==> src/rtl/io_input_conditioner.sv <==
// io_input_conditioner: 2-flop sync + per-bit debounce with rise/fall strobes; db_o lags io_in by DEBOUNCE_CYCLES+2 edges.
// No backpressure (free-running every cycle). Define IO_EDGE_LATCH_EN to enable sticky edge flags on sticky_o.
module io_input_conditioner #(
  parameter int WIDTH           = 38,
  parameter int DEBOUNCE_CYCLES = 16
) (
  input  logic             wb_clk_i,
  input  logic             wb_rst_ni,
  input  logic [WIDTH-1:0] io_in,
  input  logic [WIDTH-1:0] en_mask_i,
  input  logic [WIDTH-1:0] edge_clr_i,
  output logic [WIDTH-1:0] db_o,
  output logic [WIDTH-1:0] rise_o,
  output logic [WIDTH-1:0] fall_o,
  output logic [WIDTH-1:0] sticky_o
);

  localparam int               CNT_W      = $clog2(DEBOUNCE_CYCLES + 1);
  localparam logic [CNT_W-1:0] CNT_LAST   = CNT_W'(DEBOUNCE_CYCLES - 1);
  localparam logic [CNT_W-1:0] CNT_ONE    = CNT_W'(1);
  localparam logic [0:0]       ST_STABLE  = 1'b0;
  localparam logic [0:0]       ST_PENDING = 1'b1;

  logic [WIDTH-1:0] s1_q, s2_q;
  logic [WIDTH-1:0] db_q, db_d;
  logic [WIDTH-1:0] rise_q, rise_d;
  logic [WIDTH-1:0] fall_q, fall_d;
  logic [WIDTH-1:0] state_w;
  logic [CNT_W-1:0] cnt_q [WIDTH];
  logic [CNT_W-1:0] cnt_d [WIDTH];

  // Per-bit state is implicit: a bit is PENDING whenever its synchronized level disagrees with db.
  assign state_w = s2_q ^ db_q;

  always_comb begin
    db_d   = db_q;
    rise_d = '0;
    fall_d = '0;
    for (int i = 0; i < WIDTH; i++) begin
      cnt_d[i] = '0;
      if (en_mask_i[i] && (state_w[i] == ST_PENDING)) begin
        if (cnt_q[i] == CNT_LAST) begin
          db_d[i]   = s2_q[i];
          rise_d[i] = s2_q[i];
          fall_d[i] = ~s2_q[i];
        end else begin
          cnt_d[i] = cnt_q[i] + CNT_ONE;
        end
      end else if (state_w[i] == ST_STABLE) begin
        cnt_d[i] = '0;
      end
    end
  end

  always_ff @(posedge wb_clk_i or negedge wb_rst_ni) begin
    if (!wb_rst_ni) begin
      s1_q   <= '0;
      s2_q   <= '0;
      db_q   <= '0;
      rise_q <= '0;
      fall_q <= '0;
      for (int i = 0; i < WIDTH; i++) cnt_q[i] <= '0;
    end else begin
      s1_q   <= io_in;
      s2_q   <= s1_q;
      db_q   <= db_d;
      rise_q <= rise_d;
      fall_q <= fall_d;
      for (int i = 0; i < WIDTH; i++) cnt_q[i] <= cnt_d[i];
    end
  end

  assign db_o   = db_q;
  assign rise_o = rise_q;
  assign fall_o = fall_q;

`ifdef IO_EDGE_LATCH_EN
  logic [WIDTH-1:0] sticky_q, sticky_d;

  // Set term comes from the registered strobes, so a clear sampled during the pulse cycle loses.
  assign sticky_d = (sticky_q & ~edge_clr_i) | rise_q | fall_q;

  always_ff @(posedge wb_clk_i or negedge wb_rst_ni) begin
    if (!wb_rst_ni) sticky_q <= '0;
    else            sticky_q <= sticky_d;
  end

  assign sticky_o = sticky_q;
`else
  logic unused_edge_clr;
  assign unused_edge_clr = ^edge_clr_i;
  assign sticky_o        = '0;
`endif

endmodule

==> config.mk <==
export PLATFORM = ihp-sg13g2
export DESIGN_NAME = io_input_conditioner
export DESIGN_NICKNAME = d
export VERILOG_FILES = /design/src/rtl/io_input_conditioner.sv
export SDC_FILE = /design/constraint.sdc
export NUM_CORES = 1
export LEC_CHECK = 0
export BUFFER_PORTS_ARGS = -buffer_cell sg13g2_buf_2
export CAP_MARGIN = 10
export CORE_ASPECT_RATIO = 1.25
export CORE_MARGIN = 18
export CORE_UTILIZATION = 50
export CTS_CLUSTER_DIAMETER = 80
export DETAILED_ROUTE_END_ITERATION = 8
export PLACE_DENSITY_LB_ADDON = 0.25
export SLEW_MARGIN = 30
export SYNTH_ARGS = -nofsm -noshare
export SYNTH_HDL_FRONTEND = slang
export SYNTH_SLANG_ARGS = --single-unit
export TNS_END_PERCENT = 30
==> constraint.sdc <==
create_clock -name wb_clk_i -period 0.8 [get_ports wb_clk_i]
set_input_delay 0.04 -clock wb_clk_i [delete_from_list [all_inputs] [get_ports wb_clk_i]]
set_output_delay 0.04 -clock wb_clk_i [all_outputs]
set_load 0.01 [all_outputs]
==> run_results.csv <==
group,metric,value,unit
critical_path,reg2reg_depth,3,
critical_path,r2r_slack,-0.03,ns
critical_path,cp-start-kind,"flip-flop",
sta,finalHoldViolations,0,
placement,dpl-instance-area,30900,sq um
global_routing,grt_pass1_wl,67000,um
synth,yosys.cell_types.count,16,
layout,fillers,2233,
power,ir_drop,21400,uV
clock_tree,htreeDepth,3,
placement,routabilityCongestion,0.578,
synth,ys.warnings.count,1,
drt,drtIter0Drc,368,
layout,antenna_cells,0,
critical_path,crit_type,"reg -> reg",
sta,min_period,0.832,ns
synth,synth-compound-area-share,0,%
synth,synth_top_area_share,69.6,%
synth,yosys.area_share.xor_xnor,8.24,%
drt,avgViaCountPerCell,5.49,
synth,synth.area.top_cells,"dfrbpq_1, xor2_1, nor2_1",
sta,slew_violations,0,
sta,rsz0062_at_grt,"true",
floorplanning,die_h,295,um
layout,final_layout_size_suffix_gt1_share,28.6,%
global_routing,grt-ovfl-total,0,
synth,syn-mean-instance-area,23.5,sq um
floorplanning,io_pins,268,
power,power.density,1190,nW/um^2
critical_path,worstReg2RegStart,"cnt_q[32]",
synth,synth.top_cells.by_count,"dfrbpq_1, nor2_1, xor2_1",
sta,finalCritPeriodShare,104,%
drt,dr_wl_metal3,18100,um
hold_path,min_path_type,"in -> async",
synth,synth_flop_cell,"dfrbpq_1",
placement,portBuffers,191,
critical_path,cp.required,1.00,ns
placement,dp_hpwl,31100,um
sta,tightest_slew,0.241,ns
clock_tree,root_buffer,"buf_8",
clock_tree,cts_sinks,380,
critical_path,cp.arrival,1.03,ns
floorplanning,die_x,243,um
critical_path,r2r-end,"db_o[31]",
power,leakage,1400,nW
synth,netlist_instances,1141,
layout,final_cell_area,35500,sq um
global_routing,grt_usage,7.70,%
synth,synth_area,26800,sq um
critical_path,max_stage_delay,0.21,ns
synth,yosys.area_share.simple,17.0,%
floorplanning,die_area,71600,sq um
critical_path,cp_slowest_cell,"nand4_1",
global_routing,grt_start_max_net_pins,9,
floorplanning,coreArea,53100,sq um
floorplanning,tap-cell-count,0,
sta,fmax,1.20,GHz
drt,wire_per_inst,24.2,um
layout,nNetsFinal,1897,
drt,drt_wl_total,43100,um
sta,finClkSkew,0.00728,ns
drt,via_count,9773,
synth,yosysMostFrequentCell,"dfrbpq_1",
critical_path,path_cells,"nand4_1 -> nor3_2 -> mux2_1",
sta,final-setup-viol-count,3,
floorplanning,start_util,50.4,%
clock_tree,clkLatencyLatePin,0.32,ns
layout,fin_util,66.9,%
global_routing,antenna_found_initial,0,
critical_path,path_max_fanout,3,
synth,ys_seq_elements,380,
drt,metal4_length,153,um
drt,wl_metal2,24800,um
synth,synth_comb_area_leader,"simple AND/OR/NAND/NOR gates",
drt,drc,0,
drt,drt_first_pass_iters,4,
run,cap_violations,0,
global_routing,grt_pass1_vias,10453,
outcome,violations,"negative setup slack",
synth,synth-seq-area-share,69.6,%
placement,place_ws,-0.0881,ns
drt,antenna_left,0,
critical_path,endpoint_kind,"flip-flop",
clock_tree,path_clk_slew,0.03,ns
clock_tree,clock_path_buffers,3,
sta,drv_fanout,0,
sta,setup_ws,-0.0323,ns
clock_tree,cts_buffers,57,
synth,synth.mux.area_fraction,2.58,%
synth,synth_top_cell_by_area,"dfrbpq_1",
clock_tree,cts_tree,"done",
outcome,outcome,"finished, violations left",
floorplanning,num_rows,68,
layout,area_growth_syn_to_layout,32.6,%
sta,relSlewSlack,90.4,%
## report_power, final
group	internal [W]	switching, W	total, W
Clock	0.00959	0.00507	0.0147
Combinational	0.000736	0.000801	0.00154
Sequential	0.0260	0.000119	0.0261
Total	0.0363	0.00599	0.0423
## state kept, by name (all words and copies together), names as in the netlist
register / flops
db_o: 38
rise_o: 38
cnt_q: 190
fall_o: 38
s2_q: 38
s1_q: 38
## cell families after synthesis
logic type	after synthesis
flip-flops	380
AND/OR/NAND/NOR	456
XOR/XNOR	152
multiplexers	38
buffers and inverters	114
other	1
## per-layer routing
layer / share of wire [%] / GRT usage, % / vias to the layer above
Metal5: 0 / 0 / -
Metal4: 0.36 / 0 / 0
Metal3: 42 / 11.8 / 32
Metal2: 58 / 19.8 / 4325
Metal1: - / - / 5416
## worst max path at each step
stage	startpoint	end
6_report	cnt_q[32]	db_o[31]
5_1_grt	cnt_q[32]	db_o[31]
4_1_cts	s2_q[5]	fall_o[5]
3_5_place_dp	wb_rst_ni	s1_q[29]
3_3_place_gp	db_o[20]	fall_o[20]
2_1_floorplan	cnt_q[155]	db_o[6]
## cells in the final DEF (no fill, tap or decap)
cell type,n
dfrbpq_2,50
buf_8,31
buf_1,220
tielo,38
and4_1,37
nand4_1,38
mux2_1,38
nor4_1,42
nor2_2,5
dlygate4sd3_1,76
buf_4,12
dfrbpq_1,330
buf_16,49
xnor2_1,38
nor2_1,147
and4_2,1
xor2_1,114
nor4_2,34
inv_1,77
nand2_2,38
nand3_1,38
buf_2,252
nand2_1,38
nor3_2,38
## critical path: cells and delay by family, from the launching register on
kind	cells	cell delay, ns
flops	1	0.20
mux	1	0.19
simple gates	2	0.33
## final cells by class
type / instances / area, sq um / area share, %
Sequential cell: 380 / 18700 / 52.7
Multi-Input combinational cell: 646 / 7840 / 22.1
Timing Repair Buffer: 582 / 5840 / 16.5
Clock buffer: 58 / 2410 / 6.80
Inverter: 76 / 414 / 1.17
Tie cell: 38 / 276 / 0.777
Clock inverter: 1 / 5.44 / 0.0153
## through the flow
step / hold slack, ns / instances / TNS, ns / total power [W]
after detailed placement: 0.131 / 1605 / -1.47 / 0.0275
after global routing: 0.0745 / 1781 / -1.27 / 0.0434
after global placement: 0.131 / 1603 / -0.0291 / 0.0275
after CTS: 0.0791 / 1740 / -0.0208 / 0.0424
after floorplan: 0.0722 / 1178 / 0 / 0.0267
final: 0.100 / 1781 / -0.0473 / 0.0423
## what timing repair did
action,4_1_cts,5_1_grt
setup buffers,0,41
pin swaps,16,81
gates resized for setup,7,128
hold buffers,76,0
setup endpoints to repair,20,193
endpoints found under the hold margin,313,0
Note: power is estimated with default switching activity, not from simulation.
